[src/rtl/hcx_core.sv]
// hcx_core: parametrised single-edge FETCH/EXEC stack CPU with external program ROM and data RAM.
// Optional debug taps (dbg_pc, dbg_instr, dbg_alu) are compiled in only when HCX_DEBUG_EN is defined.
module hcx_core #(
  parameter int unsigned DATA_W      = 4,
  parameter int unsigned STACK_DEPTH = 3,
  parameter int unsigned PC_W        = 12
) (
  input  logic                  clk,
  input  logic                  nReset,
  output logic [PC_W-1:0]       imem_addr,
  output logic                  imem_req,
  input  logic                  imem_ready,
  input  logic [7:0]            imem_rdata,
  output logic [2*DATA_W-1:0]   dmem_addr,
  output logic [DATA_W-1:0]     dmem_wdata,
  output logic                  dmem_we,
  input  logic [DATA_W-1:0]     dmem_rdata,
  output logic                  halted
`ifdef HCX_DEBUG_EN
  ,
  output logic [PC_W-1:0]       dbg_pc,
  output logic [7:0]            dbg_instr,
  output logic [DATA_W-1:0]     dbg_alu
`endif
);

  localparam int unsigned AW  = 2 * DATA_W;
  localparam int unsigned DW1 = DATA_W + 1;

  typedef enum logic [1:0] {
    S_FETCH = 2'd0,
    S_EXEC  = 2'd1,
    S_HALT  = 2'd2
  } state_t;

  state_t            state;
  state_t            state_nxt;
  logic [PC_W-1:0]   pc;
  logic [7:0]        instr;
  logic [DATA_W-1:0] stk [STACK_DEPTH];
  logic              c_flag;
  logic              z_flag;

  logic              is_write;
  logic              is_push;
  logic              is_halt;
  logic              jump_taken;
  logic              carry_nxt;
  logic [DATA_W-1:0] push_val;
  logic [DATA_W-1:0] alu;
  logic [AW-1:0]     mem_addr;
  logic [DW1-1:0]    sum;
  logic [DW1-1:0]    diff;
  logic [PC_W-1:0]   jump_pc;

  // Instruction decode and ALU, all from registered state.
  always_comb begin
    is_write   = ~instr[7];
    is_push    = (instr[7:5] == 3'b100) || (instr[7:4] == 4'b1010);
    is_halt    = (instr == 8'hBF);
    push_val   = instr[5] ? DATA_W'(instr[3:0]) : dmem_rdata;
    mem_addr   = (instr[6:4] == 3'b001) ? {stk[1], stk[0]} : AW'(instr[3:0]);
    sum        = {1'b0, stk[0]} + {1'b0, stk[1]};
    diff       = {1'b0, stk[0]} + {1'b0, ~stk[1]} + DW1'(1);
    jump_pc    = PC_W'({stk[2], stk[1], stk[0]});
    alu        = stk[0];
    carry_nxt  = c_flag;
    jump_taken = 1'b0;
    case (instr[6:4])
      3'b000: alu = stk[0];
      3'b001: alu = stk[2];
      3'b010: begin alu = sum[DATA_W-1:0];  carry_nxt = sum[DATA_W];  end
      3'b011: begin alu = diff[DATA_W-1:0]; carry_nxt = diff[DATA_W]; end
      3'b100: alu = stk[0] & stk[1];
      3'b101: alu = stk[0] | stk[1];
      3'b110: alu = stk[0] ^ stk[1];
      default: alu = ~(stk[0] | stk[1]);
    endcase
    if (instr[7:6] == 2'b11) begin
      case (instr[5:4])
        2'b00: jump_taken = 1'b1;
        2'b01: jump_taken = c_flag;
        2'b10: jump_taken = z_flag;
        default: jump_taken = ~z_flag;
      endcase
    end
  end

  // State register.
  always_ff @(posedge clk or negedge nReset) begin
    if (!nReset) state <= S_FETCH;
    else         state <= state_nxt;
  end

  // Next-state logic.
  always_comb begin
    state_nxt = state;
    case (state)
      S_FETCH: if (imem_ready) state_nxt = S_EXEC;
      S_EXEC:  state_nxt = is_halt ? S_HALT : S_FETCH;
      default: state_nxt = S_HALT;
    endcase
  end

  // Outputs; dmem_we decodes the state register so it falls with reset asynchronously.
  always_comb begin
    imem_req   = 1'b0;
    dmem_we    = 1'b0;
    halted     = 1'b0;
    imem_addr  = pc;
    dmem_addr  = mem_addr;
    dmem_wdata = alu;
    case (state)
      S_FETCH: imem_req = 1'b1;
      S_EXEC:  dmem_we  = is_write;
      default: halted   = 1'b1;
    endcase
  end

  // Datapath: instruction latch, pc, stack and flags.
  always_ff @(posedge clk or negedge nReset) begin
    if (!nReset) begin
      pc     <= '0;
      instr  <= '0;
      c_flag <= 1'b0;
      z_flag <= 1'b0;
      for (int unsigned i = 0; i < STACK_DEPTH; i++) stk[i] <= '0;
    end else begin
      if (state == S_FETCH && imem_ready) instr <= imem_rdata;
      if (state == S_EXEC) begin
        pc <= jump_taken ? jump_pc : pc + PC_W'(1);
        if (is_write) begin
          z_flag <= (alu == '0);
          c_flag <= carry_nxt;
        end
        if (is_push) begin
          stk[0] <= push_val;
          for (int unsigned i = 1; i < STACK_DEPTH; i++) stk[i] <= stk[i-1];
        end
      end
    end
  end

`ifdef HCX_DEBUG_EN
  assign dbg_pc    = pc;
  assign dbg_instr = instr;
  assign dbg_alu   = alu;
`endif

endmodule

[config.mk]
export PLATFORM = asap7
export DESIGN_NAME = hcx_core
export DESIGN_NICKNAME = d
export VERILOG_FILES = /design/src/rtl/hcx_core.sv
export SDC_FILE = /design/constraint.sdc
export NUM_CORES = 1
export LEC_CHECK = 0
export ABC_AREA = 1
export BUFFER_PORTS_ARGS = -buffer_cell BUFx4_ASAP7_75t_R
export CAP_MARGIN = 20
export CELL_PAD_IN_SITES_DETAIL_PLACEMENT = 1
export CELL_PAD_IN_SITES_GLOBAL_PLACEMENT = 2
export CORE_MARGIN = 1.2
export CORE_UTILIZATION = 38
export CORNER = BC
export CTS_CLUSTER_DIAMETER = 10
export CTS_CLUSTER_SIZE = 8
export DETAILED_ROUTE_END_ITERATION = 8
export PLACE_DENSITY_LB_ADDON = 0.12
export SYNTH_ARGS = -nofsm -noshare
export SYNTH_HDL_FRONTEND = slang
export SYNTH_SLANG_ARGS = --single-unit
[constraint.sdc]
# times in ps, capacitances in fF
create_clock -name clk -period 363 [get_ports clk]
set_clock_uncertainty 10 [all_clocks]
set_input_delay 0 -clock clk [delete_from_list [all_inputs] [get_ports clk]]
set_output_delay 0 -clock clk [all_outputs]
set_load 10 [all_outputs]
# Word-level counts from Yosys, hierarchy flattened
# Index checks and enable logic that the tools add are counted.
totals:
  reg_bits: 36
  input_bits: 15
op_classes:
  addsub: 4
  n_eq_ne: 14
  mux: 13
  bitwise_logic: 7
  n_reduce_logical: 11
op_table:
  columns: ["op", "n"]
  rows:
  - ["4-bit one-hot mux with 7 select lines", 1]
  - ["12-bit by 1-bit adder with 12-bit output, second input constant", 1]
  - ["3-bit equality test, second input constant", 4]
  - ["12-bit 2-to-1 mux", 1]
  - ["4-bit by 4-bit adder with 5-bit output", 2]
  - ["8-bit equality test, second input constant", 1]
  - ["8-bit 2-to-1 mux", 1]
  - ["4-bit inverter", 2]
  - ["3-bit by 2-bit equality test with 1-bit output, second input constant", 2]
  - ["5-bit by 1-bit adder with 5-bit output, second input constant", 1]
  - ["4-bit bitwise AND", 1]
  - ["2-bit by 1-bit equality test with 1-bit output, second input constant", 2]
  - ["2-bit equality test, second input constant", 2]
  - ["4-bit equality test, second input constant", 1]
  - ["2-bit zero test", 2]
  - ["4-bit zero test", 1]
  - ["1-bit 2-to-1 mux", 4]
  - ["2-bit 2-to-1 mux", 2]
  - ["4-bit 2-to-1 mux", 1]
  - ["4-bit bitwise OR", 1]
  - ["2-bit one-hot mux with 2 select lines", 1]
  - ["2-bit AND reduction", 2]
  - ["4-bit bitwise XOR", 1]
  - ["3-bit by 1-bit equality test with 1-bit output, second input constant", 1]
  - ["other kinds (10)", 11]

# Longest topological paths before layout
# Gate-level depths: netlist (run 1).
depth:
  word_depth: 5
  ltp_mapped: 13
  depth_no_buf: 12

# Worst setup path after synthesis (run 1)
# OpenSTA, ideal clock, no wires.
synth_path:
  kind: "reg-to-reg"
  start: "register stk (netlist bit jump_pc[5])"
  end: "register z_flag"
  arrival_time_ps: 243.6
  t_required_ps: 337.9
  setup_slack_ps: 94.3
  stages_incl_launch_ff: 11
  path_buffers: 0
  period_less_slack_ps: 268.7
  cell_sequence: "DFFASRHQNx1 INVx1 OA21x2 AO221x1 OA21x2 FAx1 NAND3x1 NAND3x1 NOR3x1 NAND3x1 OAI21x1"
synth_via:
  elab_chain_cells: 5
  word_cells_on_any_way: 10
synth_lines:
  columns: ["item", "line", "source"]
  rows:
  - ["start, declared", "40", "logic [DATA_W-1:0] stk [STACK_DEPTH];"]
  - ["4-bit inverter", "64", "diff = {1'b0, stk[0]} + {1'b0, ~stk[1]} + DW1'(1);"]
  - ["4-bit by 4-bit adder with 5-bit output", "64", null]
  - ["5-bit by 1-bit adder with 5-bit output", "64", null]
  - ["4-bit one-hot mux with 7 select lines (*)", "69", "case (instr[6:4])"]
  - ["4-bit zero test (*)", "133", "z_flag <= (alu == '0);"]
  - ["end signal, assigned", "133", null]
  - ["end, declared", "42", "logic z_flag;"]
# Mark *: on every way between the ends. The rest lies on a longest branch, timed or not.
# A chain may end at the register's enable or synchronous reset.

# Worst setup path in the final report (run 1)
layout_path:
  start: "register stk (netlist bit jump_pc[5])"
  end: "output port dmem_wdata[3]"
layout_via:
  elab_chain_cells: 4
  word_cells_on_any_way: 5
layout_lines:
  columns: ["item", "line", "source"]
  rows:
  - ["4-bit inverter", "64", null]
  - ["4-bit by 4-bit adder with 5-bit output", "64", null]
  - ["5-bit by 1-bit adder with 5-bit output", "64", null]
  - ["4-bit one-hot mux with 7 select lines (*)", "69", null]
  - ["end, declared", "15", "output logic [DATA_W-1:0] dmem_wdata,"]
# Marks and branches as above.

==> results.toml, run 1 <==
[final_layout]
n_antenna_cell = 0
finalInstanceArea_um2 = 51.0
areaGrowthSynthToFinish_pct = 24.7
drive_gt1_share_pct = 32.6
layout.nets = 445

[power]
power_density_nw_per_um2 = 21200
ir_worst_vdd_uv = 5640
p_int_uw = 517
p_leak_uw = 0.0256
clkPwrFrac_pct = 9.2
power.share.sequential_pct = 27.7
power_uw = 1080
p_sw_uw = 564
p_comb_share_pct = 63.2
swShare_pct = 52.2

[sta]
fin_crit_sh_pct = 90.3
slew_viol_final = 0
rsz0062_at_grt = "no"
worst_pin_slew_ps = 130
slew_headroom_pct = 59.4
fin_ws_ps = 35.0
holdWs_ps = 1.47
fmax_mhz = 3050
fin_tns_setup_ps = 0
hold_violations = 0
final.min_clock_period_ps = 328
setup_viol = 0

[critical_path]
worstReg2RegEnd = "z_flag"
r2r_setup_slack_ps = 78
critPathMaxStageDelay_ps = 66
critical_path.max_fanout = 6
worstSetupPathType = "flip-flop to primary output"
crit_path_cell_trace = "INVx1 -> OA21x2 -> AO221x1 -> OA21x2 -> FAx1 -> NAND3x1 -> NAND3x1 -> NOR3x1 -> INVx1 -> BUFx4"
start_kind = "flip-flop"
r2r_cells = 10
arrival_ps = 318
endpoint_kind = "primary output"
slowest_stage = "DFFASRHQNx1"
required_ps = 353
rr_startpoint = "jump_pc[5]"

[routing]
route.detailed.drc = 0
dr.pass1.iters = 2
vias_per_cell = 6.15
drt-m2-wl_um = 412
detail-route-antenna-nets = 0
wire_per_inst_um = 1.94
drt_first_iter_violations = 68
vias = 3073
routed_wl_um = 971
wl_m4_um = 49
m3_length_um = 475

[cts]
clock_latency_ps = 42
cts.path.max_buffers = 2
clk_transition_reported_paths_ps = 29
cts-root-buf = "BUFx2"
numCtsBuffers = 5
numClockSinks = 36
cts_setup_buffers = 0
cts_tree = "built"
h-tree-depth = 2

[logic_synthesis]
synth_top_area_share_pct = 33.4
ys.flop_type = "DFFASRHQNx1"
synth_seq_cells = 36
avgSynthCellArea_um2 = 0.131
postSynthCellCount = 312
yosysTopAreaCell = "DFFASRHQNx1"
ys_warn_count = 1
synth.area.top_cells = "DFFASRHQNx1, NOR2x1, AO21x1"
ys_seq_area_share_pct = 33.4
synth_area_um2 = 40.9
async_flop_share_pct = 100
yosysUniqueCellTypes = 38

[grt]
busiest_layer = "M2"
first_global_vias = 3011
grt_max_degree = 37
use_m2_pct = 17.7
grt_util_all_layers_pct = 7.61
gr-usage-m3_pct = 15.0
grt_use_m4_pct = 2.10
grt_pass1_wl_um = 1590
grt_overflow = 0

[floorplan]
design.core.area_um2 = 103
rows = 37
die_h_um = 12.8
die_w_um = 12.8
pin_count = 42
die_area_um2 = 163
start_util_pct = 39.7

[place]
numPortBuffers = 41
place_area_um2 = 46.9
dp_hpwl_um = 718
place_ws_ps = 83.5
place.gp.congestion = 0.554

[job]
maxCapViolCount = 0

[outcome]
status = "completed"

[min_path]
hold_class = "input port to async pin"
synth_stat cells (2+ instances only):
library cell	n
OA21x2	9
NAND2x1	31
BUFx3	3
INVx2	3
OAI21x1	10
OAI22x1	7
AOI22x1	4
OR4x1	2
NAND3x1	12
INVx5	2
FAx1	5
AOI21x1	11
AO21x2	8
INVx1	34
DFFASRHQNx1	36
BUFx2	7
AO21x1	37
BUFx12f	2
NOR2x2	4
XNOR2x2	2
AND3x1	7
NOR2x1	48
NOR3x1	3
AND2x2	8
BUFx6f	4
power by group through the flow:
stage | registers (µW) | clock network, µW | logic (µW)
after detailed placement | 304 | 0 | 671
after CTS | 300 | 101 | 686
after global routing | 305 | 106 | 712
final | 299 | 99.2 | 682
after global placement | 303 | 0 | 669
after floorplan | 283 | 0 | 570
registers in the layout, indices dropped and copies added, names as in the netlist:
signal	count
state	2
imem_addr	12
instr	8
jump_pc	12
z_flag	1
c_flag	1
what timing repair did:
action | in CTS | in global routing
gates resized for setup | 0 | 0
hold endpoints to repair | 49 | 0
hold buffers | 45 | 0
critical path: cells and delay by family, from the launching register on:
family                     cells  cell delay, ps
and+or+nand+nor                3              47
buffers and inverters          3              69
AOI/OAI and AO/OA              3              57
DFF                            1              66
adders and majority gates      1              36
worst max-delay path by stage:
stage	startpoint	to
finish	jump_pc[5]	dmem_wdata[3]
global route	jump_pc[0]	dmem_wdata[3]
floorplan	jump_pc[5]	z_flag
CTS	jump_pc[5]	dmem_wdata[3]
global placement	jump_pc[5]	z_flag
detailed placement	jump_pc[5]	z_flag
cell usage in the layout (no fill, tap or decap), drive strengths merged, types with 7 or more instances in the layout:
| master | Yosys | final |
|---|---|---|
| AND2 | 8 | 8 |
| AND3 | 7 | 7 |
| AO21 | 45 | 45 |
| AOI21 | 11 | 11 |
| BUF | 17 | 94 |
| DFFASRHQN | 36 | 36 |
| INV | 40 | 42 |
| NAND2 | 31 | 31 |
| NAND3 | 13 | 13 |
| NOR2 | 52 | 52 |
| OA21 | 9 | 9 |
| OAI21 | 10 | 10 |
| OAI22 | 7 | 7 |
| TIEHI | 1 | 36 |
area by class of cell:
| type | instances | area [µm²] |
|---|---|---|
| Fill cell | 725 | 52.1 |
| Clock buffer | 6 | 0.598 |
| Clock inverter | 2 | 0.160 |
| Tap cell | 74 | 2.16 |
| Timing Repair Buffer | 88 | 7.64 |
| Tie cell | 36 | 1.57 |
| Inverter | 40 | 1.94 |
| Sequential cell | 36 | 13.6 |
| Multi-Input combinational cell | 218 | 23.3 |
metal layers:
layer	share of wire, %	vias to the layer above
M5	3.4	0
M1	-	1195
M6	0	0
M3	49	109
M2	42	1737
M4	5.0	32
M7	0	-
cells by family after synthesis:
kind of cell	synth area share [%]
other cells	0.107
compound gates	23.6
buf+inv	9.63
xor+xnor	1.18
simple gates	29.6
fa+ha+maj	2.50
flops	33.4
metrics by stage:
stage,utilization (%),instances
6_report,49.5,500
5_1_grt,49.5,500
4_1_cts,49.5,500
3_5_place_dp,45.6,447
3_3_place_gp,45.6,447
2_1_floorplan,-,347
Note: power is estimated with default switching activity, not from simulation.
==> run 2, diff against run 1 <==
--- a/config.mk
+++ b/config.mk
@@ -16,7 +16,7 @@
 export CTS_CLUSTER_DIAMETER = 10
 export CTS_CLUSTER_SIZE = 8
 export DETAILED_ROUTE_END_ITERATION = 8
-export PLACE_DENSITY_LB_ADDON = 0.12
+export PLACE_DENSITY = 0.88
 export SYNTH_ARGS = -nofsm -noshare
 export SYNTH_HDL_FRONTEND = slang
 export SYNTH_SLANG_ARGS = --single-unit
==> run 2 against run 1 <==
The flow now finishes with violations (negative hold slack). Critical endpoint unchanged. Final area shrank 0.23%. Sequential power is essentially flat. Power shrank 1.3%. First-iteration DRC count shrank 16%. Critical path type unchanged.
==> results.toml, run 2 (synthesis results as in run 1) <==
[final_layout]
stdcell_count = 500
areaGrowthSynthToFinish_pct = 24.4
n_antenna_cell = 0
final_cell_mix = "BUFx2, NOR2x1, BUFx4, AO21x1"
drive_gt1_share_pct = 32.6
postLayoutCoreUtil_pct = 49.4
layout.nets = 445
final_common_cell = "BUFx2"

[cts]
clk_transition_reported_paths_ps = 30
numCtsBuffers = 5
cts-root-buf = "BUFx2"
cts.path.max_buffers = 2
h-tree-depth = 2
numClockSinks = 36
clock_latency_ps = 41
cts_setup_buffers = 0
cts_tree = "built"

[routing]
detail-route-antenna-nets = 0
drt_first_iter_violations = 57
dr.pass1.iters = 3
vias = 3053
vias_per_cell = 6.11
wire_per_inst_um = 1.87
route.detailed.drc = 0
routed_wl_um = 936

[critical_path]
crit_path_cell_trace = "INVx1 -> OA21x2 -> AO221x1 -> OA21x2 -> FAx1 -> NAND3x1 -> NAND3x1 -> NOR3x1 -> INVx1 -> BUFx4"
worstReg2RegEnd = "z_flag"
worstSetupPathDepth = 10
critical_path.max_fanout = 6
slowest_stage = "DFFASRHQNx1"
start_kind = "flip-flop"
worst-path-buf-inv = 3
rr_startpoint = "jump_pc[5]"
crit_family = "buffers and inverters"
arrival_ps = 319
critPathMaxStageDelay_ps = 66
worstSetupPathType = "flip-flop to primary output"
r2r_cells = 10
required_ps = 353
endpoint_kind = "primary output"
r2r_setup_slack_ps = 75

[grt]
use_m2_pct = 16.2
grt_max_degree = 37
grt_use_m4_pct = 2.10
grt_pass1_wl_um = 1520
grt_overflow = 0
grt_util_all_layers_pct = 7.20
first_global_vias = 3003
gr-usage-m3_pct = 15.2
busiest_layer = "M2"

[place]
dp_hpwl_um = 705
place.gp.congestion = 0.566
dp_cells = 447
numPortBuffers = 41

[power]
ir_worst_vdd_uv = 7180
p_leak_uw = 0.0255
power_density_nw_per_um2 = 21000

[floorplan]
rows = 37
die_h_um = 12.8
pin_count = 42
design.core.area_um2 = 103
die_w_um = 12.8
die_area_um2 = 163
start_util_pct = 39.7

[outcome]
violations = "negative hold slack"
status = "complete, but fails checks"

[sta]
fin_tns_setup_ps = 0
rsz0062_at_grt = "no"
fmax_mhz = 3040
setup_viol = 0
slew_headroom_pct = 57.7
hold_violations = 4
worst_pin_slew_ps = 135
final.min_clock_period_ps = 329
slew_viol_final = 0
fin_crit_sh_pct = 90.7
holdWs_ps = -0.610

[min_path]
hold_class = "input port to async pin"

[job]
maxCapViolCount = 0
==> run 2: timing repair <==
item	4_1_cts	5_1_grt
gates resized for setup	0	0
endpoints found under the setup margin	0	0
hold endpoints to repair	49	2
hold buffers	43	2
==> run 2: stage by stage <==
step / total power (µW) / cell area (µm²) / worst slack (ps)
after floorplan: 853 / 42.4 / 94.3
after global placement: 967 / 46.9 / 87.1
after detailed placement: 973 / 46.9 / 83.4
after CTS: 1070 / 50.7 / 33.9
after global routing: 1110 / 50.9 / 22.0
final: 1070 / 50.9 / 33.7
==> run 2: layout make-up <==
cell class              instances  area [µm²]
fillers                       727        52.2
multi-input cells             218        23.3
flip-flops and latches         36        13.6
repair buffers                 88        7.64
well taps                      74        2.16
inverters                      40        1.94
tie cells                      36        1.57
clock buffers                   5       0.365
clock inverters                 3       0.277
==> run 2: worst register-to-register path, delay by kind of cell, from the launching register on <==
kind / cells / stage delay (ps)
fa+ha+maj: 1 / 37
flops: 1 / 66
simple gates: 4 / 57
compound gates: 4 / 66
buf+inv: 1 / 38
==> run 2: worst max path at each step <==
stage,from,endpoint
floorplan,jump_pc[5],z_flag
global placement,jump_pc[5],z_flag
detailed placement,jump_pc[5],z_flag
CTS,jump_pc[5],dmem_wdata[3]
global route,jump_pc[5],dmem_wdata[3]
finish,jump_pc[5],dmem_wdata[3]
==> run 2: where the power goes <==
| group | internal (µW) | total (µW) | switching, µW | leakage, µW |
|---|---|---|---|---|
| Combinational | 267 | 682 | 415 | 0.0210 |
| Sequential | 209 | 299 | 90.0 | 0.00405 |
| Clock | 25.1 | 85.4 | 60.3 | 0.000429 |
==> run 2: per-layer routing <==
| metal | up-vias | routed length (µm) |
|---|---|---|
| M1 | 1196 | - |
| M2 | 1715 | 374 |
| M3 | 122 | 480 |
| M4 | 20 | 65 |
| M5 | 0 | 15 |
| M6 | 0 | 0 |
| M7 | - | 0 |
==> run 3, diff against run 2 <==
==> config.mk (replaced) <==
export PLATFORM = asap7
export DESIGN_NAME = hcx_core
export DESIGN_NICKNAME = d
export VERILOG_FILES = /design/src/rtl/hcx_core.sv
export SDC_FILE = /design/constraint.sdc
export NUM_CORES = 1
export LEC_CHECK = 0
export ABC_AREA = 1
export CAP_MARGIN = 20
export CELL_PAD_IN_SITES_DETAIL_PLACEMENT = 1
export CELL_PAD_IN_SITES_GLOBAL_PLACEMENT = 2
export CORE_MARGIN = 1.2
export CORE_UTILIZATION = 42
export CORNER = BC
export CTS_CLUSTER_DIAMETER = 10
export CTS_CLUSTER_SIZE = 8
export DETAILED_ROUTE_END_ITERATION = 8
export DONT_BUFFER_PORTS = 1
export PLACE_DENSITY = 0.94
export SYNTH_ARGS = -nofsm -noshare
export SYNTH_HDL_FRONTEND = slang
export SYNTH_SLANG_ARGS = --single-unit
==> run 3 against run 2 <==
The flow now finishes without violations. Highest routed layer unchanged. Final cell count shrank 5.6%. Core utilization increased by 2.7 points. Largest power group unchanged. Flip-flop and latch count unchanged. Power fell by 2.5%.
==> results.toml, run 3 (synthesis results as in run 1) <==
[sta]
rsz0062_at_grt = "no"
final.min_clock_period_ps = 327
fin_crit_sh_pct = 90.1
worst_pin_slew_ps = 119
hold_violations = 0
fmax_mhz = 3060
setup_viol = 0
slew_headroom_pct = 62.7
slew_viol_final = 0
fin_tns_setup_ps = 0

[routing]
detail-route-antenna-nets = 0
vias = 3064
vias_per_cell = 6.49
drt_first_iter_violations = 57
routed_wl_um = 1030
route.detailed.drc = 0
dr.pass1.iters = 4
wire_per_inst_um = 2.18

[final_layout]
multi_input_area_um2 = 23.3
layout.nets = 421
stdcell_count = 472
drive_gt1_share_pct = 28.6
postLayoutCoreUtil_pct = 52.1
final_common_cell = "BUFx2"
n_fill_cell = 670
areaGrowthSynthToFinish_pct = 17.6
seq_area_um2 = 13.6
final_cell_mix = "BUFx2, NOR2x1, AO21x1, DFFASRHQNx1, TIEHIx1"
n_antenna_cell = 0

[cts]
numCtsBuffers = 5
cts-root-buf = "BUFx2"
numClockSinks = 36
clock_latency_ps = 41
h-tree-depth = 2
cts.path.max_buffers = 2
cts_tree = "built"
clk_transition_reported_paths_ps = 28

[critical_path]
arrival_ps = 317
critPathMaxStageDelay_ps = 66
critical_path.max_fanout = 6
slowest_stage = "DFFASRHQNx1"
start_kind = "flip-flop"
crit_path_cell_trace = "INVx1 -> OA21x2 -> AO221x1 -> OA21x2 -> FAx1 -> NAND3x1 -> NAND3x1 -> NOR3x1 -> INVx1"
endpoint_kind = "primary output"
worstSetupPathType = "flip-flop to primary output"
required_ps = 353

[floorplan]
design.core.area_um2 = 92.4
die_h_um = 12.3
pin_count = 42
start_util_pct = 44.3
die_w_um = 12.3
rows = 35
die_area_um2 = 150

[grt]
first_global_vias = 2997
grt_max_degree = 37
grt_pass1_wl_um = 1630
grt_util_all_layers_pct = 8.49
grt_overflow = 0

[min_path]
hold_class = "input port to async pin"

[place]
dp_cells = 402
place.gp.congestion = 0.555
dp_hpwl_um = 694
numPortBuffers = 0

[power]
power_density_nw_per_um2 = 21600
ir_worst_vdd_uv = 4950
p_leak_uw = 0.0233

[outcome]
status = "completed"

[job]
maxCapViolCount = 0
## run 3: cell count changes in the layout (fill, tap and decap cells not counted), sizes merged
cell,previous run,this run
INV,43,41
BUF,93,71
## run 3: worst paths after layout
path                              startpoint             to  slack, ps  depth (start not counted)
worst max-delay path              jump_pc[5]  dmem_wdata[3]         36                          9
worst min-delay path                  nReset         c_flag          1                          4
worst max register to register    jump_pc[5]         z_flag         77                         10
worst min register to register  imem_addr[8]   imem_addr[8]         30                          1
max in group asynchronous             nReset   imem_addr[9]        313                          4
min in group clk                  imem_ready       state[0]          4                          3
## run 3: per-stage QoR
step,area [µm²],worst slack [ps],hold WS [ps],power [µW]
final,48.1,35.9,1.23,1040
after detailed placement,42.6,83.2,-25.9,894
after CTS,48.1,34.9,1.21,1040
after floorplan,42.4,94.3,-26.9,853
after global routing,48.1,24.5,2.88,1080
after global placement,42.6,86.1,-25.9,887
## run 3: what timing repair did
| item | CTS | global route |
|---|---|---|
| gates resized for setup | 0 | 0 |
| setup buffers | 0 | 0 |
| hold buffers | 62 | 0 |
| hold endpoints to repair | 49 | 0 |
## run 3: cell type report
class	instances	share of cell area, %
inverters	40	4.03
clock inverters	1	0.212
repair buffers	64	9.76
well taps	70	4.24
tie cells	36	3.27
clock buffers	7	1.73
flip-flops and latches	36	28.4
multi-input cells	218	48.4
## run 3: per-layer routing
| metal | track usage [%] | wire length (µm) |
|---|---|---|
| M7 | 0 | 0 |
| M5 | 1.66 | 24 |
| M3 | 18.5 | 539 |
| M4 | 2.41 | 92 |
| M2 | 18.3 | 371 |
| M6 | 0 | 0 |
## run 3: report_power, final
part	switching (µW)	total [µW]	leakage (µW)	internal (µW)
Combinational	411	624	0.0184	212
Clock	56.3	115	0.000756	58.3
Sequential	92.7	302	0.00405	209
Total	560	1040	0.0233	479
## run 3: critical path, delay by kind of cell, from the launching register on
kind	cells	cell delay (ps)
compound gates	3	57
fa+ha+maj	1	35
buf+inv	2	72
flops	1	66
simple gates	3	44
